### config.mk
export PLATFORM = asap7
export DESIGN_NAME = retire_trace_buf
export DESIGN_NICKNAME = d
export VERILOG_FILES = /design/src/rtl/retire_trace_buf.sv
export SDC_FILE = /design/constraint.sdc
export NUM_CORES = 1
export LEC_CHECK = 0
export BUFFER_PORTS_ARGS = -buffer_cell BUFx2_ASAP7_75t_R
export CAP_MARGIN = 10
export CORE_MARGIN = 3
export CORE_UTILIZATION = 26
export CORNER = TC
export CTS_CLUSTER_DIAMETER = 8
export DETAILED_ROUTE_END_ITERATION = 12
export GPL_ROUTABILITY_DRIVEN = 0
export GPL_TIMING_DRIVEN = 0
export PLACE_DENSITY = 0.49
export SYNTH_ARGS = -nofsm -noshare
export SYNTH_HDL_FRONTEND = slang
export SYNTH_SLANG_ARGS = --single-unit
### constraint.sdc
# times in ps, capacitances in fF
create_clock -name i_clk -period 280 [get_ports i_clk]
set_input_delay 56 -clock i_clk [delete_from_list [all_inputs] [get_ports i_clk]]
set_output_delay 56 -clock i_clk [all_outputs]
set_load 1 [all_outputs]
### src/rtl/retire_trace_buf.sv
// retire_trace_buf: captures retired instructions into a FIFO and drains them
// to a trace port over valid/ready; keeps retire/drop counts, freezes on ebreak.
//
// Ports:
//   i_clk, i_rst_n        clock, async active-low reset
//   i_retire_*            retire interface from the hart
//   o_trace_valid/ready   head-of-FIFO handshake; o_trace_* are head fields
//   o_level/full/empty    occupancy state
//   o_halted              ebreak captured, further retires ignored
//   o_retire_count        accepted retires (including drops)
//   o_drop_count          retires lost to a full FIFO (saturating)
module retire_trace_buf #(
    parameter int DEPTH = 8,
    parameter int AW    = $clog2(DEPTH)
) (
    input  logic          i_clk,
    input  logic          i_rst_n,
    input  logic          i_retire_valid,
    input  logic [31:0]   i_retire_inst,
    input  logic          i_retire_trap,
    input  logic          i_retire_halt,
    input  logic [4:0]    i_retire_rd_waddr,
    input  logic [31:0]   i_retire_rd_wdata,
    input  logic [31:0]   i_retire_pc,
    input  logic [31:0]   i_retire_next_pc,
    output logic          o_trace_valid,
    input  logic          i_trace_ready,
    output logic [31:0]   o_trace_inst,
    output logic [31:0]   o_trace_pc,
    output logic [31:0]   o_trace_next_pc,
    output logic [31:0]   o_trace_rd_wdata,
    output logic [4:0]    o_trace_rd_waddr,
    output logic [1:0]    o_trace_flags,
    output logic [AW:0]   o_level,
    output logic          o_full,
    output logic          o_empty,
    output logic          o_halted,
    output logic [31:0]   o_retire_count,
    output logic [15:0]   o_drop_count
);

    // {halt, trap, rd_waddr, rd_wdata, next_pc, pc, inst}
    localparam int EW = 135;
    localparam logic [AW:0] FULL_LVL = (AW+1)'(DEPTH);

    logic [EW-1:0] mem_q [DEPTH];
    logic [EW-1:0] entry_in;
    logic [EW-1:0] head;

    logic [AW-1:0] wptr_q, wptr_d;
    logic [AW-1:0] rptr_q, rptr_d;
    logic [AW:0]   level_q, level_d;
    logic          halted_q, halted_d;
    logic [31:0]   retire_cnt_q, retire_cnt_d;
    logic [15:0]   drop_cnt_q, drop_cnt_d;

    logic full, empty;
    logic accept, pop, push, drop;

    assign full   = (level_q == FULL_LVL);
    assign empty  = (level_q == '0);
    assign accept = i_retire_valid && !halted_q;
    assign pop    = !empty && i_trace_ready;
    // A pop in the same cycle frees the slot, so a full FIFO still takes it.
    assign push   = accept && (!full || pop);
    assign drop   = accept && full && !pop;

    assign entry_in = {i_retire_halt, i_retire_trap, i_retire_rd_waddr,
                       i_retire_rd_wdata, i_retire_next_pc, i_retire_pc,
                       i_retire_inst};

    always_comb begin
        wptr_d       = wptr_q;
        rptr_d       = rptr_q;
        level_d      = level_q;
        halted_d     = halted_q;
        retire_cnt_d = retire_cnt_q;
        drop_cnt_d   = drop_cnt_q;

        if (push) wptr_d = wptr_q + AW'(1);
        if (pop)  rptr_d = rptr_q + AW'(1);

        unique case ({push, pop})
            2'b10:   level_d = level_q + (AW+1)'(1);
            2'b01:   level_d = level_q - (AW+1)'(1);
            default: level_d = level_q;
        endcase

        if (accept) retire_cnt_d = retire_cnt_q + 32'd1;
        if (drop && drop_cnt_q != 16'hFFFF) drop_cnt_d = drop_cnt_q + 16'd1;
        // Halt latches even when the ebreak packet itself is dropped.
        if (accept && i_retire_halt) halted_d = 1'b1;
    end

    always_ff @(posedge i_clk or negedge i_rst_n) begin
        if (!i_rst_n) begin
            wptr_q       <= '0;
            rptr_q       <= '0;
            level_q      <= '0;
            halted_q     <= 1'b0;
            retire_cnt_q <= '0;
            drop_cnt_q   <= '0;
        end else begin
            wptr_q       <= wptr_d;
            rptr_q       <= rptr_d;
            level_q      <= level_d;
            halted_q     <= halted_d;
            retire_cnt_q <= retire_cnt_d;
            drop_cnt_q   <= drop_cnt_d;
        end
    end

    // Storage is not reset; the pointers/level make stale data invisible.
    always_ff @(posedge i_clk) begin
        if (push) mem_q[wptr_q] <= entry_in;
    end

    assign head = mem_q[rptr_q];

    assign o_trace_valid    = !empty;
    assign o_trace_inst     = head[31:0];
    assign o_trace_pc       = head[63:32];
    assign o_trace_next_pc  = head[95:64];
    assign o_trace_rd_wdata = head[127:96];
    assign o_trace_rd_waddr = head[132:128];
    assign o_trace_flags    = head[134:133];

    assign o_level        = level_q;
    assign o_full         = full;
    assign o_empty        = empty;
    assign o_halted       = halted_q;
    assign o_retire_count = retire_cnt_q;
    assign o_drop_count   = drop_cnt_q;

endmodule
### asap7_excerpts/config.mk
# Excerpt of asap7/config.mk
# A value set with ?= is a default, which the design's own settings replace.
export DONT_USE_CELLS          = *x1p*_ASAP7* *xp*_ASAP7*
export DONT_USE_CELLS          += SDF* ICG*
export MIN_ROUTING_LAYER       ?= M2
export MIN_CLK_ROUTING_LAYER   ?= M4
export MAX_ROUTING_LAYER       ?= M7
### asap7_excerpts/tech.lef
# Excerpt of asap7/lef/asap7_tech_1x_201209.lef
LAYER M2
  TYPE ROUTING ;
  DIRECTION HORIZONTAL ;
  WIDTH 0.018 ;
  PITCH 0.045 0.036 ;
END M2
LAYER M3
  TYPE ROUTING ;
  DIRECTION VERTICAL ;
  PITCH 0.036 ;
  WIDTH 0.018 ;
END M3
LAYER M4
  TYPE ROUTING ;
  DIRECTION HORIZONTAL ;
  PITCH 0.048 ;
  WIDTH 0.024 ;
END M4
LAYER M5
  TYPE ROUTING ;
  DIRECTION VERTICAL ;
  PITCH 0.048 ;
  WIDTH 0.024 ;
END M5
LAYER M6
  TYPE ROUTING ;
  DIRECTION HORIZONTAL ;
  PITCH 0.064 ;
  WIDTH 0.032 ;
END M6
LAYER M7
  TYPE ROUTING ;
  DIRECTION VERTICAL ;
  PITCH 0.064 ;
  WIDTH 0.032 ;
  TYPE ROUTING ;
  DIRECTION VERTICAL ;
END M7
# Excerpt of asap7/lef/asap7sc7p5t_28_R_1x_220121a.lef
SITE asap7sc7p5t
  CLASS CORE ;
  SIZE 0.054 BY 0.270 ;
END asap7sc7p5t
### asap7_excerpts/setRC.tcl
# Excerpt of asap7/setRC.tcl
# Resistance in kohm and capacitance in fF, per um of wire. Final timing uses extracted values instead.
set_layer_rc -layer M2 -resistance 4.62311E-02 -capacitance 1.84542E-01
set_layer_rc -layer M3 -resistance 3.63251E-02 -capacitance 1.53955E-01
set_layer_rc -layer M4 -resistance 2.03083E-02 -capacitance 1.89434E-01
set_layer_rc -layer M5 -resistance 1.93005E-02 -capacitance 1.71593E-01
set_layer_rc -layer M6 -resistance 1.18619E-02 -capacitance 1.76146E-01
set_layer_rc -layer M7 -resistance 1.25311E-02 -capacitance 1.47030E-01
set_wire_rc -signal -resistance 3.23151E-02 -capacitance 1.73323E-01
set_wire_rc -clock -resistance 5.13971E-02 -capacitance 1.44549E-01
### asap7_excerpts/cells.lib
/* An excerpt, not the whole library; the values are those that the flow read. Cells: for some kinds
   of gate, the type with the most total area after synthesis of the first run. Some cells of the
   worst setup path after layout of the first run are included. Some of that path's arcs have their
   delay table, with only the index points near the path's slews and loads. Of an arc's conditions,
   only those that set its delay on the path are kept. Further tables are examples, with their first
   few index points only. All files have the units and conditions of the first. Everything else is
   left out. */
/* asap7/lib/NLDM/asap7sc7p5t_AO_RVT_TT_nldm_211120.lib.gz */
library (asap7sc7p5t_AO_RVT_TT_nldm_211120) {
  delay_model : table_lookup;
  capacitive_load_unit (1,ff);
  leakage_power_unit : "1pW";
  time_unit : "1ps";
  voltage_unit : "1V";
  nom_temperature : 25;
  nom_voltage : 0.7;
  operating_conditions (PVT_0P7V_25C) {
    process : 1;
    temperature : 25;
    voltage : 0.7;
  }
  lu_table_template (delay_template_7x7_x1) {
    variable_1 : input_net_transition;
    variable_2 : total_output_net_capacitance;
  }
  cell (AO21x1_ASAP7_75t_R) {
    area : 0.08748;
    pin (Y) {
      direction : output;
      function : "(A1 * A2) + (B)";
      timing () {
        related_pin : "B";
        timing_sense : positive_unate;
        timing_type : combinational;
        when : "(!A1 * A2)";
        cell_fall (delay_template_7x7_x1) {
          index_1 ("10, 20");
          index_2 ("1.44, 2.88");
          values ( \
            "25.1099, 30.3734", \
            "27.6486, 32.9208" \
          );
        }
      }
    }
    pin (A1) {
      direction : input;
      capacitance : 0.556025;
    }
    pin (A2) {
      direction : input;
      capacitance : 0.57002;
    }
    pin (B) {
      direction : input;
      capacitance : 0.570737;
    }
  }
}
/* asap7/lib/NLDM/asap7sc7p5t_INVBUF_RVT_TT_nldm_220122.lib.gz */
library (asap7sc7p5t_INVBUF_RVT_TT_nldm_211120) {
  lu_table_template (delay_template_7x7_x1) {
    variable_1 : input_net_transition;
    variable_2 : total_output_net_capacitance;
  }
  cell (BUFx12f_ASAP7_75t_R) {
    area : 0.26244;
    pin (Y) {
      direction : output;
      function : "A";
      timing () {
        related_pin : "A";
        timing_sense : positive_unate;
        timing_type : combinational;
        cell_fall (delay_template_7x7_x1) {
          index_1 ("10, 20, 40");
          index_2 ("5.76, 11.52, 23.04");
          values ( \
            "18.1214, 20.4883, 24.4453", \
            "21.6225, 23.9807, 27.9103", \
            "27.5888, 30.0249, 34.0631" \
          );
        }
      }
    }
    pin (A) {
      direction : input;
      capacitance : 2.34288;
    }
  }
  cell (INVx8_ASAP7_75t_R) {
    area : 0.1458;
    pin (Y) {
      direction : output;
      function : "!A";
      timing () {
        related_pin : "A";
        timing_sense : negative_unate;
        timing_type : combinational;
        cell_fall (delay_template_7x7_x1) {
          index_1 ("10, 20");
          index_2 ("5.76, 11.52");
          values ( \
            "7.63751, 10.2272", \
            "9.94705, 13.3265" \
          );
        }
      }
    }
    pin (A) {
      direction : input;
      capacitance : 4.61057;
    }
  }
}
/* asap7/lib/NLDM/asap7sc7p5t_OA_RVT_TT_nldm_211120.lib.gz */
library (asap7sc7p5t_OA_RVT_TT_nldm_211120) {
  lu_table_template (delay_template_7x7_x1) {
    variable_1 : input_net_transition;
    variable_2 : total_output_net_capacitance;
  }
  cell (OA211x2_ASAP7_75t_R) {
    area : 0.11664;
    pin (Y) {
      direction : output;
      function : "(A1 * B * C) + (A2 * B * C)";
      timing () {
        related_pin : "C";
        timing_sense : positive_unate;
        timing_type : combinational;
        when : "(A1 * A2 * B)";
        cell_fall (delay_template_7x7_x1) {
          index_1 ("5, 10, 20");
          index_2 ("1.44, 2.88, 5.76");
          values ( \
            "37.0058, 41.0607, 47.5157", \
            "38.6479, 42.7264, 49.1665", \
            "42.104, 46.1781, 52.5883" \
          );
        }
      }
    }
    pin (A1) {
      direction : input;
      capacitance : 0.488092;
    }
    pin (A2) {
      direction : input;
      capacitance : 0.516908;
    }
    pin (B) {
      direction : input;
      capacitance : 0.393812;
    }
    pin (C) {
      direction : input;
      capacitance : 0.404454;
    }
  }
  cell (OA21x2_ASAP7_75t_R) {
    area : 0.10206;
    leakage_power () {
      value : 177.822;
    }
    pin (Y) {
      direction : output;
      function : "(A1 * B) + (A2 * B)";
    }
    pin (A1) {
      direction : input;
      capacitance : 0.554684;
    }
    pin (A2) {
      direction : input;
      capacitance : 0.584891;
    }
    pin (B) {
      direction : input;
      capacitance : 0.572654;
    }
  }
}
/* asap7/lib/NLDM/asap7sc7p5t_SEQ_RVT_TT_nldm_220123.lib */
library (asap7sc7p5t_SEQ_RVT_TT_nldm_220123) {
  power_lut_template (passive_power_template_7x1) {
    variable_1 : input_transition_time;
  }
  cell (DFFHQNx1_ASAP7_75t_R) {
    area : 0.2916;
    leakage_power () {
      value : 229.737;
    }
    pin (QN) {
      direction : output;
      function : "IQN";
    }
    pin (CLK) {
      direction : input;
      capacitance : 0.474736;
      internal_power () {
        when : "(!D * !QN)";
        fall_power (passive_power_template_7x1) {
          index_1 ("5, 10, 20");
          values ( \
            "0.573837, 0.570405, 0.564506" \
          );
        }
      }
    }
    pin (D) {
      direction : input;
      capacitance : 0.558822;
    }
    ff (IQN,IQNN) {
      clocked_on : "CLK";
      next_state : "!D";
    }
  }
}
/* asap7/lib/NLDM/asap7sc7p5t_SIMPLE_RVT_TT_nldm_211120.lib.gz */
library (asap7sc7p5t_SIMPLE_RVT_TT_nldm_211120) {
  cell (NAND2x1_ASAP7_75t_R) {
    area : 0.08748;
    leakage_power () {
      value : 91.2355;
    }
    pin (Y) {
      direction : output;
      function : "(!A) + (!B)";
    }
    pin (A) {
      direction : input;
      capacitance : 0.990183;
    }
    pin (B) {
      direction : input;
      capacitance : 0.990331;
    }
  }
}
; ---- Word-level counts from Yosys, hierarchy flattened
; Memories as Yosys holds them, arrays and structs flattened.
; Index checks and enable logic that the tools add are counted.
[totals]
out_inout_bits = 191
word_cells = 34
reg_bits = 59
mem_bits_rw = 1080
in_bits = 139
memories = 1
[classes]
n_reduce_logical = 14
muxes = 3
eq_ne = 4
n_addsub = 6
[memory_table]
columns = name, depth, width, rd, rd_clocked_by_memory_dff, write_ports, line
row1 = mem_q, 8, 135, 1, 0, 1, 46  ; logic [EW-1:0] mem_q [DEPTH];
[ops]
columns = operator, n
row1 = $add 32x1->32 const B, 1
row2 = $add 16x1->16 const B, 1
row3 = $ne 16x16->1 const B, 1
row4 = $pmux 4 s2, 1
row5 = $logic_and 1x1->1, 7
row6 = $add 3x1->3 const B, 2
row7 = $add 4x1->4 const B, 1
row8 = $eq 4x4->1 const B, 1
row9 = $logic_not 1->1, 4
row10 = $logic_not 4->1, 1
row11 = $sub 4x1->4 const B, 1
row12 = $eq 2x1->1 const B, 1
row13 = $eq 2x2->1 const B, 1
row14 = $mux 1, 2
row15 = $reduce_bool 2->1, 1
row16 = $logic_or 1x1->1, 1

; ---- Longest topological paths before layout
; Gate-level depths: netlist of the first run.
[depth]
ltp_word = 7
ltp_mapped = 9
mapped_depth_nobuf = 7

; ---- Least setup slack after synthesis of the first run
; OpenSTA, ideal clock, no wires.
[synth_path]
path_kind = flip-flop to output port
startpoint = register rptr_q[1]
endpoint = output o_trace_inst[14]
stages_incl_launch_ff = 8
arrival_time_ps = 257.5
slack_ps = -33.5
required_ps = 224.0
path_buffers = 4
path_cell_list = DFFASRHQNx1 -> BUFx2 -> BUFx2 -> BUFx2 -> BUFx2 -> OA211x2 -> OR3x1 -> OA21x2
[synth_between]
elab_chain_len = 1
[synth_rtl]
columns = element, line
row1 = start: declaration, 51  ; logic [AW-1:0] rptr_q, rptr_d;
row2 = start signal: assignment, 105  ; rptr_q <= rptr_d;
row3 = $mem_v2 8x135, -
row4 = end: declaration, 28  ; output logic [31:0] o_trace_inst,
; Every way passes these cells.

; ---- Worst setup path in the final report of the first run
[layout_path]
startpoint = register rptr_q[0]
endpoint = output o_trace_rd_wdata[30]
[layout_between]
elab_chain_len = 1
[layout_rtl]
columns = element, line
row1 = $mem_v2 8x135, -
row2 = end: declaration, 31  ; output logic [31:0] o_trace_rd_wdata,
; Every way passes these cells.

; ---- The excerpt's cells in the synthesized netlist of the first run
[synth_cells_by_type]
columns = cell_type, n, area_um2
row1 = DFFHQNx1, 1080, 314.928
row2 = NAND2x1, 953, 83.368
row3 = OA21x2, 679, 69.299
row4 = AO21x1, 678, 59.311
row5 = OA211x2, 406, 47.356
row6 = BUFx12f, 32, 8.398
row7 = other types (26), 2048, 183.125
row8 = all cells, 5876, 765.785

; ---- Slew, load and delay along the final worst setup path of the first run
; Loads are pin plus wire capacitance. Wire resistance can move a delay away from a plain table lookup.
[layout_path_start]
path_kind = flip-flop to output port
launch_clk_at_ps = 110.8
[layout_path_arcs]
columns = cell_type, pins, edge_in_out, wire_delay_in_ps, in_slew_ps, fanout, load_cap_fF, arc_delay_ps
row1 = DFFASRHQNx1, CLK -> QN, rise -> rise, 0.0, 14.1, 2, 2.08, 63.3
row2 = BUFx6f, A -> Y, rise -> rise, 0.1, 32.5, 5, 8.11, 26.0
row3 = BUFx6f, A -> Y, rise -> rise, 2.5, 19.6, 1, 4.79, 21.0
row4 = INVx8, A -> Y, rise -> fall, 0.5, 12.0, 6, 11.34, 9.7
row5 = BUFx12f, A -> Y, fall -> fall, 0.9, 14.6, 5, 14.65, 20.4
row6 = BUFx12f, A -> Y, fall -> fall, 8.8, 31.4, 10, 7.99, 25.0
row7 = OA211x2, C -> Y, fall -> fall, 3.5, 15.8, 1, 0.94, 39.2
row8 = AO21x1, B -> Y, fall -> fall, 0.1, 13.6, 1, 2.03, 28.0
row9 = OA21x2, A2 -> Y, fall -> fall, 0.6, 19.3, 1, 2.95, 31.2
row10 = BUFx3, A -> Y, fall -> fall, 1.2, 18.0, 1, 1.30, 21.0
[layout_path_end]
arrival_time_ps = 414.0
required_ps = 224.0
slack_ps = -190.0

==> metrics, run 1 <==
status=complete, but fails checks; violated checks=setup timing; 1st-iter DRT viols=around 950; Mapped Cells=5876; Final min period=around 470 ps; CTS buffer count=105; DRT Wirelength=~24000 µm; Worst EP required=224 ps; final setup vio count=1272; Overflow after GRT=0; FMAX=~2100 MHz; # H-tree levels=3; max_cap viols=0; crit path cell chain=BUFx6f -> BUFx6f -> INVx8 -> BUFx12f -> BUFx12f -> OA211x2 -> AO21x1 -> OA21x2 -> BUFx3; worst r2r dst=mem_q[6][125]; max-slew violations=0; diodes inserted=0; Starting Density=0.262; antenna-violating nets left=0; Worst Setup End Kind=output pin; Final period util=1.68; overall power=approximately 24000 µW; Hold Path Stages=4; post-synthesis adder-cell area fraction=0.000267; deepest clock path buffer count=3; count of final hold-check violations=0; DIE AREA=~3600 µm²; GRT Util Overall=0.0748; fillcell total=about 13000; row cnt=200; simple-gate share of the synthesized area=0.214; placed insts=a little under 7000; TritonCTS Sinks=1139; Slew headroom=0.118; slowest stage cell on the critical path=DFFASRHQNx1; R2R Setup Slk=-142 ps; R2R cell count=8; number of global-route vias before repair=just under 50000; Slew @ Worst Pin=282 ps; CP peak stage delay=approximately 63 ps; LEAKAGE=0.964 µW; Layout Cells excl Fill=between 7000 and 8000; area of the multi-input gates=between 300 and 400 µm²; post-synth cell types=32; Vias=~55000; reg2reg start=o_level[1]; total number of yosys warnings=1; first-pass GRT wire length=~33000 µm; Pwr Density=25000 nW/µm²; routed len/inst=about 3.2 µm; largest family of logic cells by synthesized area=compound AO/OA/AOI/OAI gates; fin nets=~6900; leading area contributor after synthesis=DFFHQNx1; area grow syn2layout=25.3%; core area=2930 µm²; Max rail drop VDD=~11 mV; RSZ-0062 raised after global routing=yes; Layout Skew=roughly 17 ps; hold crit path type=in -> reg; crit-path max FO=10; Reg area=between 300 and 400 µm²; largest net degree at the start of global routing=60; crit path kind=reg -> out; Residual DRC=0; CP arrival=414 ps; die width=60.3 µm; Port Buffers=328; CTS tree=built; CTS root buf=BUFx16f; Seq/Total Area, Yosys=0.440; Die Ht=60.3 µm; launch point of the worst path=rptr_q[0]; DPL Wire Length=17000 µm; area share of the largest cell type after synthesis=0.411; Worst Setup EP=o_trace_rd_wdata[30]; synthesized flop and latch total=approximately 1100; Compound-Gate Fraction of Synth Area=0.252; Via density=7.37; Cell Area, Synth=~770 µm²; Setup Slack @ Placement=-153 ps; Clock transition at path regs=approximately 15 ps; XOR/XNOR Fraction of Synth Area=0.00967; Setup WS post-layout=-190 ps; Mean Syn Cell Area=around 0.13 µm²; crit path launch type=register; most area-consuming cells after synthesis=DFFHQNx1, NAND2x1, OA21x2; share of cells above drive strength 1=0.452; clock insertion delay at the later pin of the skew report=between 100 and 150 ps; io pins=between 300 and 400; Pre-Repair DR Iteration Count=4
[worst min-delay path by stage]
stage	slack [ps]	to	startpoint
floorplan	35	o_drop_count[0]	i_rst_n
global placement	60	o_drop_count[15]	o_drop_count[15]
detailed placement	61	o_drop_count[15]	o_drop_count[15]
CTS	0.4	mem_q[0][25]	i_retire_inst[25]
global route	8	mem_q[7][104]	i_retire_rd_wdata[8]
finish	17	mem_q[1][25]	i_retire_inst[25]
[cell families after synthesis]
kind of cell	Yosys count
AOI/OAI and AO/OA	1906
adders and majority gates	1
DFF	1139
and+or+nand+nor	1859
buffers and inverters	924
other	1
xor gates and xnor gates	46
[metal layers]
layer,wire length (µm),up-vias,GRT usage,share of wire
M1,-,21100,-,-
M2,10100,31300,0.178,0.43
M3,11200,2258,0.150,0.47
M4,1790,367,0.0220,0.075
M5,618,0,0.0132,0.026
M6,0,0,0,0
M7,0,-,0,0
[critical path, delay by kind of cell (launching register included)]
| kind | cells | cell delay [ps] |
|---|---|---|
| buffers and inverters | 6 | 123 |
| AO/OA/AOI/OAI | 3 | 98 |
| flip-flops | 1 | 63 |
[placed cells by master, fill, tap and decap left out, types with 17 or more instances in the layout]
| master | count |
|---|---|
| BUFx6f | 87 |
| DFFHQNx1 | 1080 |
| BUFx12f | 139 |
| OR2x2 | 141 |
| INVx1 | 464 |
| NOR2x2 | 135 |
| NAND2x1 | 665 |
| NOR2x1 | 417 |
| OA211x2 | 406 |
| OR4x1 | 17 |
| OA21x2 | 679 |
| XNOR2x2 | 44 |
| NAND2x2 | 289 |
| BUFx4f | 32 |
| BUFx24 | 115 |
| AO21x1 | 678 |
| OAI21x1 | 139 |
| DFFASRHQNx1 | 59 |
| TIEHIx1 | 59 |
| BUFx3 | 234 |
| OR3x1 | 156 |
| BUFx2 | 712 |
[report_power, final]
part	total (µW)	internal (µW)	switching, µW	leakage, µW
Sequential	7240	6420	818	0.245
Combinational	9840	5490	4350	0.622
Clock	6880	4480	2400	0.0977
Total	24000	16400	7570	0.964
[registers in the layout (all words and copies together), names as in the netlist]
name            count
o_retire_count     32
o_halted            1
o_level             4
o_drop_count       16
rptr_q              3
mem_q            1080
wptr_q              3
[Yosys cell counts (all sizes together)]
library cell and n:
FA 1, OA211 406, OAI21 139, OR3 156, AOI21 2, OR4 20, INV 467, DFFASRHQN 59
BUF 457, AND2 7, NAND3 1, AND4 7, OR5 12, TIEHI 1, OAI22 1, OA21 679
OA31 1, AND3 7, OR2 141, AO21 678, XNOR2 46, NAND2 954, AND5 2, DFFHQN 1080
NOR2 552
[stage by stage]
stage | TNS, ps | hold slack (ps) | utilization | instance area, µm²
detailed placement | -101739 | 60.7 | 0.289 | 845
global route | -136433 | 7.64 | 0.328 | 960
finish | -115846 | 17.0 | 0.328 | 960
global placement | -100873 | 60.3 | 0.289 | 845
CTS | -122951 | 0.357 | 0.324 | 947
floorplan | -12014 | 34.8 | - | 803
[what timing repair did]
action	CTS	global route
endpoints found under the setup margin	1308	1309
gates cloned	8	19
hold buffers	362	0
setup buffers	4	23
endpoints found under the hold margin	1145	0
pin swaps	8	39
resized for setup	251	176
[cell type report]
cell class,count,area share
flip-flops and latches,1139,0.351
inverters,467,0.0215
well taps,602,0.0183
tie cells,59,0.00269
multi-input cells,3812,0.405
repair buffers,743,0.0629
clock inverters,62,0.0149
plain buffers,455,0.0677
clock buffers,136,0.0555
Power figures use the tool's default switching activity.
==> inputs of run 2 (changes only) <==
--- a/config.mk
+++ b/config.mk
@@ -5,6 +5,7 @@
 export SDC_FILE = /design/constraint.sdc
 export NUM_CORES = 1
 export LEC_CHECK = 0
+export ABC_AREA = 1
 export BUFFER_PORTS_ARGS = -buffer_cell BUFx2_ASAP7_75t_R
 export CAP_MARGIN = 10
 export CORE_MARGIN = 3
==> run 2 against run 1 <==
Against the previous run: the flow still finishes with violations (setup timing); sequential power fell by 13%; critical path type unchanged; largest power group unchanged; power fell by 12%; global-route usage rose by 0.75 points; critical endpoint is now o_trace_next_pc[0].
==> metrics, run 2 <==
status=complete, but fails checks (unchanged); violated checks=setup timing (unchanged); GRT Util Overall=0.0824 (was 0.0748); diodes inserted=0 (unchanged); Clock transition at path regs=14 ps (was 15 ps); Pwr Density=23500 nW/µm² (was 25000 nW/µm²); final setup vio count=1279 (was 1272); RSZ-0062 raised after global routing=yes (unchanged); most frequent cells in the layout=DFFHQNx1, NAND2x1, BUFx2 (was DFFHQNx1, BUFx2, OA21x2); Final period util=1.69 (was 1.68); Die Ht=59.5 µm (was 60.3 µm); ys async rst share=0.0518 (unchanged); 1st-iter DRT viols=1113 (was 954); io pins=330 (unchanged); simple-gate share of the synthesized area=0.152 (was 0.214); first-pass GRT wire length=34700 µm (was 32800 µm); Final min period=475 ps (was 470 ps); crit path kind=reg -> out (unchanged); Compound-Gate Fraction of Synth Area=0.303 (was 0.252); worst r2r dst=mem_q[6][124] (was mem_q[6][125]); max-slew violations=0 (unchanged); most area-consuming cells after synthesis=DFFHQNx1, OA21x2, NAND2x1 (was DFFHQNx1, NAND2x1, OA21x2); antenna-violating nets left=0 (unchanged); LEAKAGE=0.897 µW (was 0.964 µW); DRT Wirelength=25400 µm (was 23700 µm); Port Buffers=328 (unchanged); DPL Wire Length=17700 µm (was 17000 µm); TritonCTS Sinks=1139 (unchanged); largest family of logic cells by synthesized area=compound AO/OA/AOI/OAI gates (unchanged); Layout Cells excl Fill=7135 (was 7475); post-synthesis adder-cell area fraction=0.000274 (was 0.000267); FMAX=2110 MHz (was 2130 MHz); largest register by flop count=mem_q (unchanged); placed insts=6535 (was 6864); Cell Area, Synth=744 µm² (was 766 µm²); Mean Syn Cell Area=0.134 µm² (was 0.130 µm²); crit path cell chain=BUFx3 -> NOR2x2 -> BUFx6f -> BUFx12f -> BUFx12f -> AO22x2 -> OAI21x1 -> OAI21x1 -> BUFx3 (was BUFx6f -> BUFx6f -> INVx8 -> BUFx12f -> BUFx12f -> OA211x2 -> AO21x1 -> OA21x2 -> BUFx3); fin nets=6598 (was 6922); CP peak stage delay=72 ps (was 63 ps); leading area contributor after synthesis=DFFHQNx1 (unchanged); die width=59.5 µm (was 60.3 µm); post-synth cell types=32 (unchanged); synth cell count leaders=DFFHQNx1, NAND2x1, OA21x2 (unchanged); Slew headroom=0.649 (was 0.118); reg2reg start=o_level[3] (was o_level[1]); R2R Setup Slk=-141 ps (was -142 ps); Starting Density=0.262 (about the same); routed len/inst=3.56 µm (was 3.17 µm); deepest clock path buffer count=3 (unchanged); Mapped Cells=5556 (was 5876); Worst Setup End Kind=output pin (unchanged); Post-synth top flop=DFFHQNx1 (unchanged); Min Hold Slack=19.6 ps (was 17.0 ps); area share of the largest cell type after synthesis=0.423 (was 0.411); Via density=7.87 (was 7.37); Setup WS post-layout=-195 ps (was -190 ps); Overflow after GRT=0 (unchanged); synthesized flop and latch total=1139 (unchanged); # H-tree levels=3 (unchanged); Worst EP required=224 ps (about the same); Vias=56200 (was 55100); R2R cell count=11 (was 8); Residual DRC=0 (unchanged); Setup Slack @ Placement=-286 ps (was -153 ps); Max rail drop VDD=8.50 mV (was 10.6 mV); crit path launch type=register (unchanged); Seq/Total Area, Yosys=0.454 (was 0.440); crit-path max FO=13 (was 10); CP arrival=419 ps (was 414 ps); XOR/XNOR Fraction of Synth Area=0.00733 (was 0.00967); DIE AREA=3540 µm² (was 3630 µm²); count of final hold-check violations=0 (unchanged); most common cell after layout, fill and taps aside=DFFHQNx1 (unchanged); largest net degree at the start of global routing=60 (unchanged); CTS tree=built (unchanged); CTS buffer count=101 (was 105); Pre-Repair DR Iteration Count=4 (unchanged); max_cap viols=0 (unchanged); Finished Core Util=0.316 (was 0.328); clock insertion delay at the later pin of the skew report=107 ps (was 109 ps); core area=2840 µm² (was 2930 µm²); area grow syn2layout=21.0% (was 25.3%); hold crit path type=in -> async (was in -> reg); most frequent cell after synthesis=DFFHQNx1 (unchanged); Slew @ Worst Pin=112 ps (was 282 ps); share of cells above drive strength 1=0.372 (was 0.452); total number of yosys warnings=1 (unchanged); Largest register FFs=1080 (unchanged); number of global-route vias before repair=49100 (was 49200); row cnt=197 (was 200); Layout Skew=13.1 ps (was 16.6 ps); CTS root buf=BUFx16f (unchanged); slowest stage cell on the critical path=DFFASRHQNx1 (unchanged)
[run 2: how the worst max path moves through the flow]
stage	start	end	slack [ps]	cells after the start
finish	rptr_q[0]	o_trace_next_pc[0]	-195	9
CTS	rptr_q[0]	o_trace_rd_waddr[1]	-213	8
global route	rptr_q[0]	o_trace_flags[0]	-214	8
detailed placement	rptr_q[2]	o_trace_next_pc[0]	-286	8
global placement	rptr_q[2]	o_trace_next_pc[0]	-286	8
floorplan	o_level[3]	mem_q[2][100]	-43	11
[run 2: cell type report]
type	instances	area, µm²
timing repair buffer	741	56.8
sequential	1139	337
multi-input combinational	3403	346
clock buffer	132	50.6
tap	593	17.3
inverter	566	25.1
fill	13000	1940
clock inverter	55	9.91
buffer	447	54.6
tie	59	2.58
[run 2: worst max-delay path: cells and delay by family (launching register included)]
kind | cells | cell delay, ps
AO/OA/AOI/OAI | 3 | 66
buffers and inverters | 5 | 134
AND/OR/NAND/NOR | 1 | 15
flip-flops | 1 | 72
[run 2: timing repair]
action                      CTS  global route
setup buffers                12             3
cloned                        6             3
pin swaps                    13            10
gates resized for setup     319           103
hold buffers                383             4
setup endpoints to repair  1308          1312
hold endpoints to repair   1111            18
[run 2: logic make-up after synthesis]
family	count (synthesis)
AOI/OAI and AO/OA	2094
other	1
DFF	1139
xor gates and xnor gates	34
buffers and inverters	1013
and+or+nand+nor	1274
adders and majority gates	1
[run 2: per-layer routing]
metal  wire, µm  track usage  part of all wire
M4         1930       0.0218             0.076
M3        12100        0.166              0.47
M7            4            0           0.00016
M6            0            0                 0
M5          889       0.0189             0.035
M2        10500        0.193              0.41
[run 2: where the power goes]
part / internal (µW) / switching, µW
clock: 4200 / 2270
sequential: 5930 / 404
combinational: 3940 / 4390
total: 14100 / 7060
[run 2: stage by stage]
stage / cell area (µm²) / setup TNS [ps] / total power, µW
after detailed placement: 797 / -147964 / 14100
after floorplan: 756 / -46655 / 11600
after CTS: 895 / -153119 / 21100
final: 900 / -156052 / 21100
after global placement: 797 / -144971 / 14100
after global routing: 900 / -173863 / 21800
==> inputs of run 3 (changes only) <==
--- a/config.mk
+++ b/config.mk
@@ -5,17 +5,16 @@
 export SDC_FILE = /design/constraint.sdc
 export NUM_CORES = 1
 export LEC_CHECK = 0
-export ABC_AREA = 1
 export BUFFER_PORTS_ARGS = -buffer_cell BUFx2_ASAP7_75t_R
 export CAP_MARGIN = 10
 export CORE_MARGIN = 3
-export CORE_UTILIZATION = 26
+export CORE_UTILIZATION = 55
 export CORNER = TC
 export CTS_CLUSTER_DIAMETER = 8
 export DETAILED_ROUTE_END_ITERATION = 12
 export GPL_ROUTABILITY_DRIVEN = 0
 export GPL_TIMING_DRIVEN = 0
-export PLACE_DENSITY = 0.49
+export PLACE_DENSITY = 0.83
 export SYNTH_ARGS = -nofsm -noshare
 export SYNTH_HDL_FRONTEND = slang
 export SYNTH_SLANG_ARGS = --single-unit
==> run 3 against run 2 <==
Against the previous run: the flow still finishes with violations (setup timing); largest power group unchanged; largest cell class unchanged; clock power fell by 37%; worst setup slack better by 21 ps; clock skew rose by 0.65 ps; worst hold slack lost 6.3 ps; sequential cell count unchanged.
==> metrics, run 3 (synthesized netlist as in run 1, its figures left out) <==
status=complete, but fails checks (unchanged); violated checks=setup timing (unchanged); CTS buffer count=74 (was 101); Max rail drop VDD=12.0 mV (was 8.50 mV); CTS root buf=BUFx8 (was BUFx16f); overall power=20400 µW (was 21100 µW); DIE AREA=1880 µm² (was 3540 µm²); placed instance area=837 µm² (was 797 µm²); CP arrival=397 ps (was 419 ps); deepest clock path buffer count=3 (unchanged); clock insertion delay at the later pin of the skew report=112 ps (was 107 ps); antenna-violating nets left=0 (unchanged); area grow syn2layout=17.7% (was 21.0%); TritonCTS Sinks=1139 (unchanged); CP peak stage delay=63 ps (was 72 ps); Via density=7.78 (was 7.87); Slew headroom=0.174 (was 0.649); Residual DRC=0 (unchanged); GRT Util Overall=0.119 (was 0.0824); io pins=330 (unchanged); fin nets=6764 (was 6598); routed len/inst=2.74 µm (was 3.56 µm); worst r2r dst=mem_q[6][124] (unchanged); Setup WS post-layout=-173 ps (was -195 ps); 1st-iter DRT viols=1199 (was 1113); Largest register FFs=1080 (unchanged); share of cells above drive strength 1=0.435 (was 0.372); Port Buffers=328 (unchanged); largest register by flop count=mem_q (unchanged); Layout Skew=13.8 ps (was 13.1 ps); slowest stage cell on the critical path=DFFASRHQNx1 (unchanged); largest net degree at the start of global routing=60 (unchanged); R2R Setup Slk=-95 ps (was -141 ps); FMAX=2210 MHz (was 2110 MHz); Final period util=1.62 (was 1.69); max-slew violations=0 (unchanged); crit-path max FO=10 (was 13); most frequent cells in the layout=DFFHQNx1, OA21x2, AO21x1 (was DFFHQNx1, NAND2x1, BUFx2); Pwr Density=22600 nW/µm² (was 23500 nW/µm²); LEAKAGE=0.891 µW (was 0.897 µW); Starting Density=0.556 (was 0.262); Worst Setup End Kind=output pin (unchanged); reg2reg start=o_level[1] (was o_level[3]); final setup vio count=1281 (was 1279); CTS tree=built (unchanged); count of final hold-check violations=0 (unchanged); first-pass GRT wire length=28200 µm (was 34700 µm); Final min period=453 ps (was 475 ps); Design Area, Final=901 µm² (was 900 µm²); RSZ-0062 raised after global routing=yes (unchanged); crit path kind=reg -> out (unchanged); number of global-route vias before repair=49200 (was 49100); Overflow after GRT=0 (unchanged); Crit path top cell by count=BUFx6f; DRT Wirelength=19200 µm (was 25400 µm); DPL Wire Length=13700 µm (was 17700 µm); Worst Setup EP=o_trace_inst[9] (was o_trace_next_pc[0]); Pre-Repair DR Iteration Count=5 (was 4); # H-tree levels=3 (unchanged); core area=1380 µm² (was 2840 µm²); Worst EP required=224 ps (about the same); hold crit path type=in -> reg (was in -> async); Die Ht=43.3 µm (was 59.5 µm); Slew @ Worst Pin=264 ps (was 112 ps); crit path launch type=register (unchanged); crit path cell chain=BUFx6f -> BUFx6f -> BUFx12f -> NAND2x1 -> OA211x2 -> OR3x1 -> OA21x2 -> BUFx2 (was BUFx3 -> NOR2x2 -> BUFx6f -> BUFx12f -> BUFx12f -> AO22x2 -> OAI21x1 -> OAI21x1 -> BUFx3); row cnt=137 (was 197); Clock transition at path regs=18 ps (was 14 ps); max_cap viols=0 (unchanged); setup TNS=-101179 ps (was -156052 ps); R2R cell count=7 (was 11); launch point of the worst path=rptr_q[0] (unchanged); die width=43.3 µm (was 59.5 µm); diodes inserted=0 (unchanged); Vias=54600 (was 56200); most common cell after layout, fill and taps aside=DFFHQNx1 (unchanged)
run 3: cell types whose count changed in the layout (fill, tap and decap cells not counted), sizes merged, moves of 117 or more:
cell / before / now
NOR2: 92 / 552
OR3: 39 / 156
AOI21: 253 / 2
INV: 604 / 486
AND3: 255 / 7
BUF: 1320 / 1170
OA211: 30 / 406
OR2: 0 / 141
OA21: 819 / 679
AO221: 210 / 0
run 3: stage by stage:
step / util / setup WS [ps] / cells / hold slack (ps)
2_1_floorplan: - / -28.2 / 5934 / 34.8
3_3_place_gp: 0.607 / -117 / 6605 / 60.2
3_5_place_dp: 0.607 / -121 / 6605 / 60.2
4_1_cts: 0.651 / -178 / 7015 / 3.51
5_1_grt: 0.654 / -188 / 7022 / 5.78
6_report: 0.654 / -173 / 7022 / 13.3
run 3: report_power, final:
group	leakage [µW]	switching, µW	total [µW]	internal (µW)
registers	0.245	827	7230	6410
clock network	0.0482	1920	4060	2140
logic	0.598	4020	9100	5080
run 3: worst min path at each step:
stage / from / endpoint / cells past startpoint
final: i_trace_ready / o_level[3] / 5
after global routing: i_trace_ready / o_level[3] / 5
after CTS: i_trace_ready / o_level[3] / 5
after detailed placement: o_drop_count[15] / o_drop_count[15] / 1
after global placement: o_drop_count[15] / o_drop_count[15] / 1
after floorplan: i_rst_n / o_drop_count[0] / 0
run 3: final cells by class:
| type | count | area, µm² |
|---|---|---|
| inverters | 467 | 20.6 |
| repair buffers | 614 | 46.4 |
| clock inverters | 32 | 6.74 |
| fillers | 6515 | 477 |
| plain buffers | 457 | 61.7 |
| flip-flops and latches | 1139 | 337 |
| multi-input cells | 3812 | 388 |
| well taps | 343 | 10.0 |
| clock buffers | 99 | 27.4 |
| tie cells | 59 | 2.58 |
run 3: routing by layer:
| metal | track usage | vias to the layer above | share of wire | routed length (µm) |
|---|---|---|---|---|
| M1 | - | 20800 | - | - |
| M2 | 0.269 | 29900 | 0.36 | 6840 |
| M3 | 0.243 | 3536 | 0.48 | 9310 |
| M4 | 0.0394 | 400 | 0.13 | 2470 |
| M5 | 0.0256 | 8 | 0.031 | 600 |
| M6 | 0.000975 | 2 | 0.0011 | 22 |
| M7 | 0 | - | 0.00010 | 2 |
run 3: what timing repair did:
item / CTS / global route
endpoints found under the setup margin: 1304 / 1310
hold buffers: 274 / 0
cloned: 4 / 4
pin swaps: 22 / 13
endpoints found under the hold margin: 1138 / 0
gates resized for setup: 198 / 75
setup buffers: 1 / 3
run 3: worst max-delay path, delay by kind of cell (launching register included):
family | cells | cell delay [ps]
AO/OA/AOI/OAI | 2 | 58
buffers and inverters | 4 | 109
flip-flops | 1 | 63
AND/OR/NAND/NOR | 2 | 45
